$ cat config.mk
export PLATFORM = asap7
export DESIGN_NAME = jstk_spi_responder_flat
export DESIGN_NICKNAME = d
export VERILOG_FILES = /design/src/rtl/jstk_spi_responder_pkg.sv /design/src/rtl/jstk_spi_responder_if.sv /design/src/rtl/jstk_spi_responder_sync_edge.sv /design/src/rtl/jstk_spi_responder.sv /design/src/flat_wrapper.sv
export SDC_FILE = /design/constraint.sdc
export NUM_CORES = 1
export LEC_CHECK = 0
export BUFFER_PORTS_ARGS = -buffer_cell BUFx2_ASAP7_75t_R
export CAP_MARGIN = 20
export CORE_MARGIN = 1.2
export CORE_UTILIZATION = 40
export CORNER = BC
export DETAILED_ROUTE_END_ITERATION = 8
export PLACE_DENSITY = 0.63
export SYNTH_ARGS = -nofsm -noshare
export SYNTH_HDL_FRONTEND = slang
export SYNTH_SLANG_ARGS = --single-unit
export TNS_END_PERCENT = 20
$ cat constraint.sdc
# times in ps, capacitances in fF
create_clock -name CLK -period 200 [get_ports CLK]
set_input_delay 10 -clock CLK [delete_from_list [all_inputs] [get_ports CLK]]
set_output_delay 10 -clock CLK [all_outputs]
set_load 2 [all_outputs]
$ cat src/rtl/jstk_spi_responder_pkg.sv
// ------------------------------------------------------------------
// jstk_pkg : shared constants, types and byte map for jstk_spi_responder
// Rev 1.0
// ------------------------------------------------------------------
`default_nettype none

package jstk_pkg;

  localparam logic [5:0] JSTK_CMD_PREFIX  = 6'b100000;
  localparam int         JSTK_FRAME_BYTES = 5;

  typedef enum logic [1:0] {
    ST_WAIT_IDLE = 2'd0,
    ST_IDLE      = 2'd1,
    ST_SHIFT     = 2'd2,
    ST_END       = 2'd3
  } jstk_state_e;

  localparam logic [3:0] BYTE_X_LO = 4'd0;
  localparam logic [3:0] BYTE_X_HI = 4'd1;
  localparam logic [3:0] BYTE_Y_LO = 4'd2;
  localparam logic [3:0] BYTE_Y_HI = 4'd3;
  localparam logic [3:0] BYTE_BTN  = 4'd4;

  typedef struct packed {
    logic [9:0] x;
    logic [9:0] y;
    logic [2:0] btn;
  } jstk_frame_t;

  // Indices at or past nbytes read as zero so long frames pad cleanly.
  function automatic logic [7:0] jstk_frame_byte(input jstk_frame_t f,
                                                 input logic [3:0] idx,
                                                 input logic [3:0] nbytes);
    logic [7:0] b;
    b = 8'h00;
    if (idx < nbytes) begin
      case (idx)
        BYTE_X_LO: b = f.x[7:0];
        BYTE_X_HI: b = {6'b0, f.x[9:8]};
        BYTE_Y_LO: b = f.y[7:0];
        BYTE_Y_HI: b = {6'b0, f.y[9:8]};
        BYTE_BTN:  b = {5'b0, f.btn};
        default:   b = 8'h00;
      endcase
    end
    return b;
  endfunction

endpackage

`default_nettype wire

$ cat src/rtl/jstk_spi_responder_if.sv
// ------------------------------------------------------------------
// jstk_spi_responder_if : SPI pin bundle between master and responder
// Rev 1.0
// ------------------------------------------------------------------
`default_nettype none

interface jstk_spi_responder_if;
  logic SCLK;
  logic SS;
  logic MOSI;
  logic MISO;
  logic MISO_OE;

  modport master (output SCLK, output SS, output MOSI, input MISO, input MISO_OE);
  modport slave  (input SCLK, input SS, input MOSI, output MISO, output MISO_OE);
endinterface

`default_nettype wire

$ cat src/rtl/jstk_spi_responder_sync_edge.sv
// ------------------------------------------------------------------
// sync_edge : multi-stage synchronizer with rise/fall event pulses
// Rev 1.0
// ------------------------------------------------------------------
`default_nettype none

module sync_edge #(
  parameter int SYNC_STAGES = 2
) (
  input  logic CLK,
  input  logic RESET,
  input  logic d_i,
  output logic q_o,
  output logic rise_o,
  output logic fall_o
);

  logic [SYNC_STAGES-1:0] sync_q;
  logic                   hist_q;

  // Chain resets low so a select held low through reset never looks idle.
  always_ff @(posedge CLK) begin
    if (RESET) begin
      sync_q <= '0;
      hist_q <= 1'b0;
    end else begin
      sync_q <= {sync_q[SYNC_STAGES-2:0], d_i};
      hist_q <= sync_q[SYNC_STAGES-1];
    end
  end

  assign q_o    = sync_q[SYNC_STAGES-1];
  assign rise_o = sync_q[SYNC_STAGES-1] & ~hist_q;
  assign fall_o = ~sync_q[SYNC_STAGES-1] & hist_q;

endmodule

`default_nettype wire

$ cat src/rtl/jstk_spi_responder.sv
// ------------------------------------------------------------------
// jstk_spi_responder : PmodJSTK-compatible SPI mode-0 slave emulator
// Rev 1.0
// ------------------------------------------------------------------
`default_nettype none

module jstk_spi_responder
  import jstk_pkg::*;
#(
  parameter int FRAME_BYTES = JSTK_FRAME_BYTES,
  parameter int SYNC_STAGES = 2
) (
  input  logic                 CLK,
  input  logic                 RESET,
  jstk_spi_responder_if.slave  spi,
  input  logic [9:0]           X,
  input  logic [9:0]           Y,
  input  logic [2:0]           BTN,
  output logic [1:0]           LEDS,
  output logic                 FRAME_DONE,
  output logic [2:0]           BYTE_COUNT
);

  localparam logic [3:0] C_NBYTES = 4'(FRAME_BYTES);

  logic sclk_sync, sclk_rise, sclk_fall;
  logic ss_sync, ss_rise, ss_fall;
  logic mosi_sync, mosi_rise, mosi_fall;

  sync_edge #(.SYNC_STAGES(SYNC_STAGES)) u_sync_sclk (
    .CLK(CLK), .RESET(RESET), .d_i(spi.SCLK),
    .q_o(sclk_sync), .rise_o(sclk_rise), .fall_o(sclk_fall)
  );
  sync_edge #(.SYNC_STAGES(SYNC_STAGES)) u_sync_ss (
    .CLK(CLK), .RESET(RESET), .d_i(spi.SS),
    .q_o(ss_sync), .rise_o(ss_rise), .fall_o(ss_fall)
  );
  sync_edge #(.SYNC_STAGES(SYNC_STAGES)) u_sync_mosi (
    .CLK(CLK), .RESET(RESET), .d_i(spi.MOSI),
    .q_o(mosi_sync), .rise_o(mosi_rise), .fall_o(mosi_fall)
  );

  jstk_state_e state_q, state_d;
  jstk_frame_t frame_q, frame_d, pin_frame;
  logic [7:0]  tx_sr_q, tx_sr_d;
  logic [7:0]  rx_sr_q, rx_sr_d;
  logic [3:0]  bit_cnt_q, bit_cnt_d;
  logic [2:0]  byte_cnt_q, byte_cnt_d;
  logic [7:0]  cmd_q, cmd_d;
  logic [1:0]  leds_q, leds_d;
  logic        miso_q, miso_d;
  logic        miso_oe_q, miso_oe_d;
  logic        frame_done_q, frame_done_d;
  logic [2:0]  byte_count_q, byte_count_d;

  logic [2:0]  byte_cnt_inc;
  logic        last_full;
  logic [2:0]  final_cnt;
  logic [7:0]  final_cmd;

  assign pin_frame    = {X, Y, BTN};
  assign byte_cnt_inc = (byte_cnt_q == 3'd7) ? 3'd7 : byte_cnt_q + 3'd1;
  // A byte whose 8th bit landed just before SS rose still counts.
  assign last_full    = (bit_cnt_q == 4'd8);
  assign final_cnt    = last_full ? byte_cnt_inc : byte_cnt_q;
  assign final_cmd    = (last_full && byte_cnt_q == 3'd0) ? rx_sr_q : cmd_q;

  always_ff @(posedge CLK) begin
    if (RESET) begin
      state_q      <= ST_WAIT_IDLE;
      frame_q      <= '0;
      tx_sr_q      <= '0;
      rx_sr_q      <= '0;
      bit_cnt_q    <= '0;
      byte_cnt_q   <= '0;
      cmd_q        <= '0;
      leds_q       <= '0;
      miso_q       <= 1'b0;
      miso_oe_q    <= 1'b0;
      frame_done_q <= 1'b0;
      byte_count_q <= '0;
    end else begin
      state_q      <= state_d;
      frame_q      <= frame_d;
      tx_sr_q      <= tx_sr_d;
      rx_sr_q      <= rx_sr_d;
      bit_cnt_q    <= bit_cnt_d;
      byte_cnt_q   <= byte_cnt_d;
      cmd_q        <= cmd_d;
      leds_q       <= leds_d;
      miso_q       <= miso_d;
      miso_oe_q    <= miso_oe_d;
      frame_done_q <= frame_done_d;
      byte_count_q <= byte_count_d;
    end
  end

  always_comb begin
    state_d      = state_q;
    frame_d      = frame_q;
    tx_sr_d      = tx_sr_q;
    rx_sr_d      = rx_sr_q;
    bit_cnt_d    = bit_cnt_q;
    byte_cnt_d   = byte_cnt_q;
    cmd_d        = cmd_q;
    leds_d       = leds_q;
    miso_d       = miso_q;
    miso_oe_d    = miso_oe_q;
    frame_done_d = 1'b0;
    byte_count_d = byte_count_q;

    unique case (state_q)
      ST_WAIT_IDLE: begin
        if (ss_sync) state_d = ST_IDLE;
      end
      ST_IDLE: begin
        if (ss_fall) begin
          frame_d    = pin_frame;
          tx_sr_d    = jstk_frame_byte(pin_frame, BYTE_X_LO, C_NBYTES);
          miso_d     = tx_sr_d[7];
          bit_cnt_d  = '0;
          byte_cnt_d = '0;
          rx_sr_d    = '0;
          miso_oe_d  = 1'b1;
          state_d    = ST_SHIFT;
        end
      end
      ST_SHIFT: begin
        if (ss_rise) begin
          state_d = ST_END;
        end else if (sclk_rise) begin
          rx_sr_d   = {rx_sr_q[6:0], mosi_sync};
          bit_cnt_d = bit_cnt_q + 4'd1;
        end else if (sclk_fall) begin
          if (last_full) begin
            // Index one past the completed count; unsaturated so bytes 8+ pad.
            tx_sr_d    = jstk_frame_byte(frame_q, {1'b0, byte_cnt_q} + 4'd1, C_NBYTES);
            bit_cnt_d  = '0;
            byte_cnt_d = byte_cnt_inc;
            if (byte_cnt_q == 3'd0) cmd_d = rx_sr_q;
          end else begin
            tx_sr_d = {tx_sr_q[6:0], 1'b0};
          end
          miso_d = tx_sr_d[7];
        end
      end
      ST_END: begin
        cmd_d = final_cmd;
        if (final_cnt != 3'd0 && final_cmd[7:2] == JSTK_CMD_PREFIX)
          leds_d = final_cmd[1:0];
        byte_count_d = final_cnt;
        frame_done_d = 1'b1;
        miso_oe_d    = 1'b0;
        miso_d       = 1'b0;
        tx_sr_d      = '0;
        bit_cnt_d    = '0;
        state_d      = ST_IDLE;
      end
      default: state_d = ST_WAIT_IDLE;
    endcase
  end

  assign spi.MISO    = miso_q;
  assign spi.MISO_OE = miso_oe_q;
  assign LEDS        = leds_q;
  assign FRAME_DONE  = frame_done_q;
  assign BYTE_COUNT  = byte_count_q;

endmodule

`default_nettype wire

$ cat src/flat_wrapper.sv
// flat-port wrapper written by rule: the top's interface ports become plain ports
module jstk_spi_responder_flat import jstk_pkg::*;
#(
  parameter int FRAME_BYTES = JSTK_FRAME_BYTES,
  parameter int SYNC_STAGES = 2
)
  (CLK, RESET, X, Y, BTN, LEDS, FRAME_DONE, BYTE_COUNT, spi_SCLK, spi_SS, spi_MOSI, spi_MISO, spi_MISO_OE);
  jstk_spi_responder_if spi_i ();
  input  logic CLK;
  input  logic RESET;
  input  logic [9:0] X;
  input  logic [9:0] Y;
  input  logic [2:0] BTN;
  output logic [1:0] LEDS;
  output logic FRAME_DONE;
  output logic [2:0] BYTE_COUNT;
  input wire logic [$bits(spi_i.SCLK)-1:0] spi_SCLK;
  input wire logic [$bits(spi_i.SS)-1:0] spi_SS;
  input wire logic [$bits(spi_i.MOSI)-1:0] spi_MOSI;
  output wire logic [$bits(spi_i.MISO)-1:0] spi_MISO;
  output wire logic [$bits(spi_i.MISO_OE)-1:0] spi_MISO_OE;
  assign spi_i.SCLK = spi_SCLK;
  assign spi_i.SS = spi_SS;
  assign spi_i.MOSI = spi_MOSI;
  assign spi_MISO = spi_i.MISO;
  assign spi_MISO_OE = spi_i.MISO_OE;
  jstk_spi_responder #(.FRAME_BYTES(FRAME_BYTES), .SYNC_STAGES(SYNC_STAGES)) u_core (.CLK(CLK), .RESET(RESET), .spi(spi_i), .X(X), .Y(Y), .BTN(BTN), .LEDS(LEDS), .FRAME_DONE(FRAME_DONE), .BYTE_COUNT(BYTE_COUNT));
endmodule
==> results of run 1 <==
-- per-layer routing --
metal  up-vias  share of wire [%]  track usage [%]
M5           0                3.5             2.64
M6           0                  0                0
M4          31                5.8             1.89
M2        1742                 42             14.8
M1        1326                  -                -
M3         111                 49             13.0
M7           -                  0                0
-- final timing paths --
kind / start / endpoint / slack [ps] / depth (start not counted)
worst max-delay path: u_core.byte_cnt_q[0]$_SDFFE_PP0P_ / u_core.tx_sr_q[0]$_SDFFE_PP0P_ / 6 / 6
worst min-delay path: X[4] / u_core.tx_sr_q[4]$_SDFFE_PP0P_ / 3 / 4
worst max register to register: u_core.byte_cnt_q[0]$_SDFFE_PP0P_ / u_core.tx_sr_q[0]$_SDFFE_PP0P_ / 6 / 6
worst min register to register: u_core.u_sync_sclk.sync_q[0]$_SDFF_PP0_ / u_core.u_sync_sclk.sync_q[1]$_SDFF_PP0_ / 33 / 1
-- worst max-delay path: stages (launching register included) --
cell and delay, ps:
DFFHQNx1 55, BUFx3 26, OR3x1 21, AO21x1 15, OA211x2 26, OR4x1 28, AOI221x1 11
-- cells in the mapped netlist --
master     n  area (um2)
AND2x2     9       0.787
AND3x1    27        2.36
AND4x1     5       0.510
AND5x1     1       0.117
AO211x2    1       0.233
AO21x1     9       0.787
AO221x1    7        1.02
AO32x1     2       0.233
AOI211x1   1       0.175
AOI21x1    5       0.583
AOI221x1   1       0.204
BUFx2     18        1.31
BUFx3      5       0.437
BUFx6f     1       0.146
DFFHQNx1  63        18.4
INVx1     32        1.40
INVx2      2       0.117
NAND2x1   42        3.67
NAND3x2    1       0.292
NOR2x1    10       0.875
OA211x2   34        3.97
OA21x2    14        1.43
OA221x2    1       0.233
OAI21x1    6       0.700
OAI22x1    7        1.02
OR2x2      2       0.175
OR3x1     10       0.875
OR3x2      1       0.102
OR4x1      6       0.612
OR4x2      1       0.117
-- final cells by class --
type / count / area [um2]
Timing Repair Buffer: 109 / 8.40
Multi-Input combinational cell: 203 / 21.1
Inverter: 34 / 1.52
Tap cell: 74 / 2.16
Clock buffer: 15 / 1.22
Fill cell: 541 / 49.7
Sequential cell: 63 / 18.4
-- metrics by stage --
stage | hold slack [ps] | total power, mW | cell area (um2)
after floorplan | 6.68 | 0.520 | 42.9
after global placement | 23.7 | 0.534 | 47.8
after detailed placement | 23.8 | 0.535 | 47.8
after CTS | 1.46 | 0.815 | 52.8
after global routing | 0.0134 | 0.832 | 52.8
final | 3.15 | 0.812 | 52.8
-- registers in the layout, indices dropped and copies added (netlist names), 2 cells and up --
| register | count |
|---|---|
| u_core.frame_q | 15 |
| u_core.cmd_q | 8 |
| u_core.rx_sr_q | 8 |
| u_core.tx_sr_q | 7 |
| u_core.bit_cnt_q | 4 |
| u_core.BYTE_COUNT | 3 |
| u_core.byte_cnt_q | 3 |
| u_core.LEDS | 2 |
| u_core.state_q | 2 |
| u_core.u_sync_mosi.sync_q | 2 |
| u_core.u_sync_sclk.sync_q | 2 |
| u_core.u_sync_ss.sync_q | 2 |
-- logic make-up (layout without fill, tap and decap cells) --
| kind of cell | after synthesis | count (layout) | synth area share, % |
|---|---|---|---|
| AOI/OAI and AO/OA | 88 | 88 | 24.7 |
| buffers and inverters | 58 | 158 | 7.96 |
| DFF | 63 | 63 | 42.9 |
| and+or+nand+nor | 115 | 115 | 24.5 |
-- power by group through the flow --
stage / Clock, mW / Combinational [mW] / Sequential, mW
final: 0.275 / 0.0577 / 0.479
after global routing: 0.293 / 0.0603 / 0.479
after CTS: 0.278 / 0.0576 / 0.479
after detailed placement: 0 / 0.0360 / 0.499
after global placement: 0 / 0.0358 / 0.499
after floorplan: 0 / 0.0221 / 0.498
-- timing repair --
action | in CTS | in global routing
endpoints found under the hold margin | 37 | 0
setup buffers | 0 | 0
hold buffers | 51 | 0
==> results.py, run 1 <==
metrics = {
    "drt": {
        "wire_per_inst_um": 1.73,
        "m4_length_um": 50,
        "vias_per_cell": 6.45,
        "vias": 3210,
        "dr.first_iter.drc_count": 129,
        "wl_um": 861,
        "wl_m2_um": 358,
        "wl_m3_um": 421,
        "ant_nets": 0,
        "firstDrtPassIters": 3,
        "drc": 0,
    },
    "cts": {
        "clock_sinks": 63,
        "cts-root-buf": "BUFx2",
        "clk_path_buf_depth": 2,
        "path_clk_slew_ps": 23,
        "cts_made_buffers": 9,
        "post_cts_resized": 0,
        "clk_latency_ps": 45,
        "cts_tree": "done",
        "htreeDepth": 3,
    },
    "grt": {
        "grt_pass1_vias": 3038,
        "grt-ovfl-total": 0,
        "grt_usage_pct": 6.61,
        "grt_max_degree": 40,
        "grt_pass1_wl_um": 1390,
    },
    "final_layout": {
        "final_common_cell": "BUFx2",
        "fin_nets": 448,
        "antennaDiodeCount": 0,
        "post-route-util_pct": 51.5,
        "drive_above_1_share_pct": 44.8,
        "instances_no_fill": 498,
        "area_growth_syn_to_layout_pct": 23.1,
        "final_cell_mix": "98 x BUFx2, 63 x DFFHQNx1, 42 x NAND2x1, 34 x OA211x2, 32 x INVx1",
    },
    "timing": {
        "setup_tns_ps": 0,
        "clock.fmax_ghz": 5.17,
        "rsz0062_at_grt": "false",
        "period_needed_ps": 194,
        "slew_violations": 0,
        "slew_headroom_pct": 77.4,
        "setup_violations": 0,
        "finalHoldViolations": 0,
        "skew_ps": 3.67,
        "tightest_slew_ps": 72.4,
        "worst_slack_ps": 6.43,
        "min_period_over_period_pct": 96.8,
    },
    "run": {
        "drv_cap": 0,
    },
    "synth": {
        "synth-warning-count": 1,
        "synth_nets": 352,
        "synth-seq-cells": 63,
        "yosysSeqAreaShare_pct": 42.9,
        "synth_area_um2": 42.9,
        "syn_inst": 324,
        "synth_cell_types": 30,
        "avgSynthCellArea_um2": 0.132,
    },
    "pwr": {
        "p_sw_mw": 0.187,
        "p_seq_share_pct": 59.0,
        "irDropWorstVdd_uv": 5910,
        "switching_share_pct": 23.1,
        "p_int_mw": 0.624,
        "p_clk_share_pct": 33.9,
        "leakage_nw": 34.0,
        "power_density_nw_per_um2": 15400,
        "combPwrFrac_pct": 7.1,
    },
    "placement": {
        "portBuffers": 35,
        "place_ws_ps": 5.13,
        "hpwlAfterDp_um": 593,
        "place_congestion": 0.543,
        "placed_cells": 432,
    },
    "floorplanning": {
        "initial_core_util_pct": 41.8,
        "io_pins": 36,
        "dieArea_um2": 163,
        "die_w_um": 12.8,
        "core_area_um2": 102,
        "rows": 37,
        "chipHeight_um": 12.8,
    },
    "worst_setup_path": {
        "crit_arrival_ps": 226,
        "crit_fanout": 8,
        "path_class": "flop to flop",
        "required_ps": 233,
        "start_kind": "flop",
        "setup.worst_path.end_class": "flop",
    },
    "worst_hold_path": {
        "min_path_type": "primary input to flop",
    },
    "outcome": {
        "outcome": "finished, final reports clean",
    },
}
Note: power is estimated with default switching activity, not from simulation.
==> inputs of run 2 (changes only) <==
Settings changed: CTS_BUF_LIST set to BUFx4_ASAP7_75t_R BUFx8_ASAP7_75t_R, GPL_TIMING_DRIVEN set to 0, SETUP_SLACK_MARGIN set to 15.0.
==> run 2 against run 1 <==
  * Register-to-register slack improved by 7 ps
  * Worst hold slack better by 0.60 ps
  * Setup slack gained 7.4 ps
  * Flip-flop and latch count unchanged
  * First-iteration DRC count shrank 53%
  * Clock power increased by 22%
  * Global-route usage rose by 0.68 points
  * Via count up 6.8%
  * Non-clock buffer count rose by 21
  * Die area did not move
  * Largest cell class unchanged
  * Largest power group unchanged
==> results.py, run 2 (synthesis gave the netlist of run 1 again) <==
metrics = {
    "outcome": {
        "outcome": "finished, final reports clean",
    },
    "floorplanning": {
        "dieArea_um2": 163,
        "chipHeight_um": 12.8,
        "die_w_um": 12.8,
        "io_pins": 36,
        "core_area_um2": 102,
        "rows": 37,
        "initial_core_util_pct": 41.8,
    },
    "grt": {
        "grt_pass1_vias": 3181,
        "grt_usage_pct": 7.29,
        "grt-ovfl-total": 0,
        "grt_max_degree": 11,
        "grt_pass1_wl_um": 1520,
    },
    "worst_setup_path": {
        "crit_fanout": 5,
        "required_ps": 238,
        "max_stage_delay_ps": 47,
        "start_kind": "flop",
        "crit_buf_inv": 1,
        "crit_arrival_ps": 224,
        "crit_start": "u_core.bit_cnt_q[2]$_SDFFE_PP0P_",
        "crit_slowest_cell": "DFFHQNx1",
        "path_delay_family": "simple AND/OR/NAND/NOR gates",
        "path_class": "flop to flop",
        "worstPathCellList": "NAND2x1 -> OR3x1 -> BUFx6f -> OR3x2 -> OAI22x1 -> AO221x1 -> AND3x1",
        "setup.worst_path.end_class": "flop",
        "r2r-start": "u_core.bit_cnt_q[2]$_SDFFE_PP0P_",
    },
    "final_layout": {
        "num-fill-cells": 533,
        "top_register": "u_core.frame_q",
        "final_common_cell": "BUFx2",
        "fin_nets": 469,
        "final_area_um2": 55.6,
        "largest_reg_flops": 15,
        "area_growth_syn_to_layout_pct": 29.8,
        "antennaDiodeCount": 0,
        "final_cell_mix": "95 x BUFx2, 60 x DFFHQNx1, 40 x NAND2x1, 34 x OA211x2, 30 x INVx1",
        "drive_above_1_share_pct": 49.5,
        "largestRegisters": "u_core.frame_q (15), u_core.cmd_q (8), u_core.rx_sr_q (8)",
    },
    "drt": {
        "firstDrtPassIters": 4,
        "drc": 0,
        "m4_length_um": 65,
        "vias": 3428,
        "wire_per_inst_um": 1.84,
        "wl_m3_um": 465,
        "vias_per_cell": 6.62,
        "wl_um": 955,
        "ant_nets": 0,
        "wl_m2_um": 381,
        "dr.first_iter.drc_count": 60,
    },
    "placement": {
        "portBuffers": 35,
        "hpwlAfterDp_um": 638,
        "place_area_um2": 47.7,
        "place_congestion": 0.547,
    },
    "timing": {
        "period_needed_ps": 186,
        "setup_violations": 0,
        "tightest_slew_ps": 44.1,
        "finalHoldViolations": 0,
        "slew_violations": 0,
        "skew_ps": 3.03,
        "rsz0062_at_grt": "true",
        "slew_headroom_pct": 86.2,
        "min_period_over_period_pct": 93.1,
        "clock.fmax_ghz": 5.37,
    },
    "pwr": {
        "power.total_mw": 0.879,
        "irDropWorstVdd_uv": 6270,
        "power_density_nw_per_um2": 15800,
        "leakage_nw": 38.7,
    },
    "cts": {
        "clk_latency_ps": 46,
        "cts_tree": "done",
        "clock_sinks": 63,
        "htreeDepth": 3,
        "path_clk_slew_ps": 15,
        "cts-root-buf": "BUFx4",
        "clk_path_buf_depth": 2,
        "cts_made_buffers": 9,
    },
    "worst_hold_path": {
        "hold_start": "X[2]",
        "min_path_type": "primary input to flop",
    },
    "run": {
        "drv_cap": 0,
    },
}
==> run 2: changes by cell type in the layout (fill, tap and decap cells not counted), moves of 3 or more <==
cell      before  now
BUFx2         98   95
BUFx3         21   25
BUFx4          0   11
BUFx6f         2    9
DFFHQNx1      63   60
DFFHQNx2       0    3
==> run 2: repair_timing <==
action / 4_1_cts / 5_1_grt
resized for setup: 23 / 5
cloned: 0 / 0
pin swaps: 5 / 4
endpoints found under the setup margin: 50 / 33
setup buffers: 13 / 7
endpoints found under the hold margin: 33 / 0
hold buffers: 51 / 0
==> run 2: final timing paths <==
check                                                               end  slack [ps]  cells past startpoint
worst max-delay path                     u_core.tx_sr_q[4]$_SDFFE_PP0P_          14                      7
worst min-delay path                     u_core.tx_sr_q[2]$_SDFFE_PP0P_           4                      4
worst max register to register           u_core.tx_sr_q[4]$_SDFFE_PP0P_          14                      7
worst min register to register  u_core.u_sync_sclk.sync_q[1]$_SDFF_PP0_          34                      1
==> run 2: power breakdown <==
group | switching [mW] | internal, mW
sequential | 0.00250 | 0.479
clock | 0.158 | 0.177
combinational | 0.0264 | 0.0366
total | 0.187 | 0.692
==> run 2: layer usage <==
metal / GRT usage (%) / vias to the layer above / share of wire, %
M1: - / 1368 / -
M2: 15.8 / 1858 / 40
M3: 14.5 / 164 / 49
M4: 2.27 / 38 / 6.8
M5: 3.11 / 0 / 4.4
M6: 0 / 0 / 0
M7: 0 / - / 0
==> run 2: final cells by class <==
cell class                 instances  area, um2  area share, %
inverter                          34       1.59           2.86
tap                               74       2.16           3.88
multi-input combinational        203       21.4           38.5
buffer                            24       2.41           4.33
clock inverter                     1     0.0583          0.105
sequential                        63       18.4           33.1
clock buffer                      13       1.47           2.65
timing repair buffer             106       8.14           14.6
==> run 2: per-stage QoR <==
step / instances / setup slack (ps) / TNS (ps) / hold slack (ps) / utilization, %
CTS: 511 / 11.3 / 0 / 2.93 / 53.6
finish: 518 / 13.8 / 0 / 3.75 / 54.3
detailed placement: 433 / -15.2 / -226 / 23.9 / 46.5
global placement: 433 / -15.6 / -245 / 23.8 / 46.5
floorplan: 324 / 8.15 / 0 / 6.68 / -
global route: 518 / 9.30 / 0 / 1.78 / 54.3
==> run 2: worst register-to-register path, stage delays in order (launching register included) <==
cell      delay, ps
DFFHQNx1         47
NAND2x1          11
OR3x1            22
BUFx6f           14
OR3x2            33
OAI22x1          14
AO221x1          19
AND3x1           18
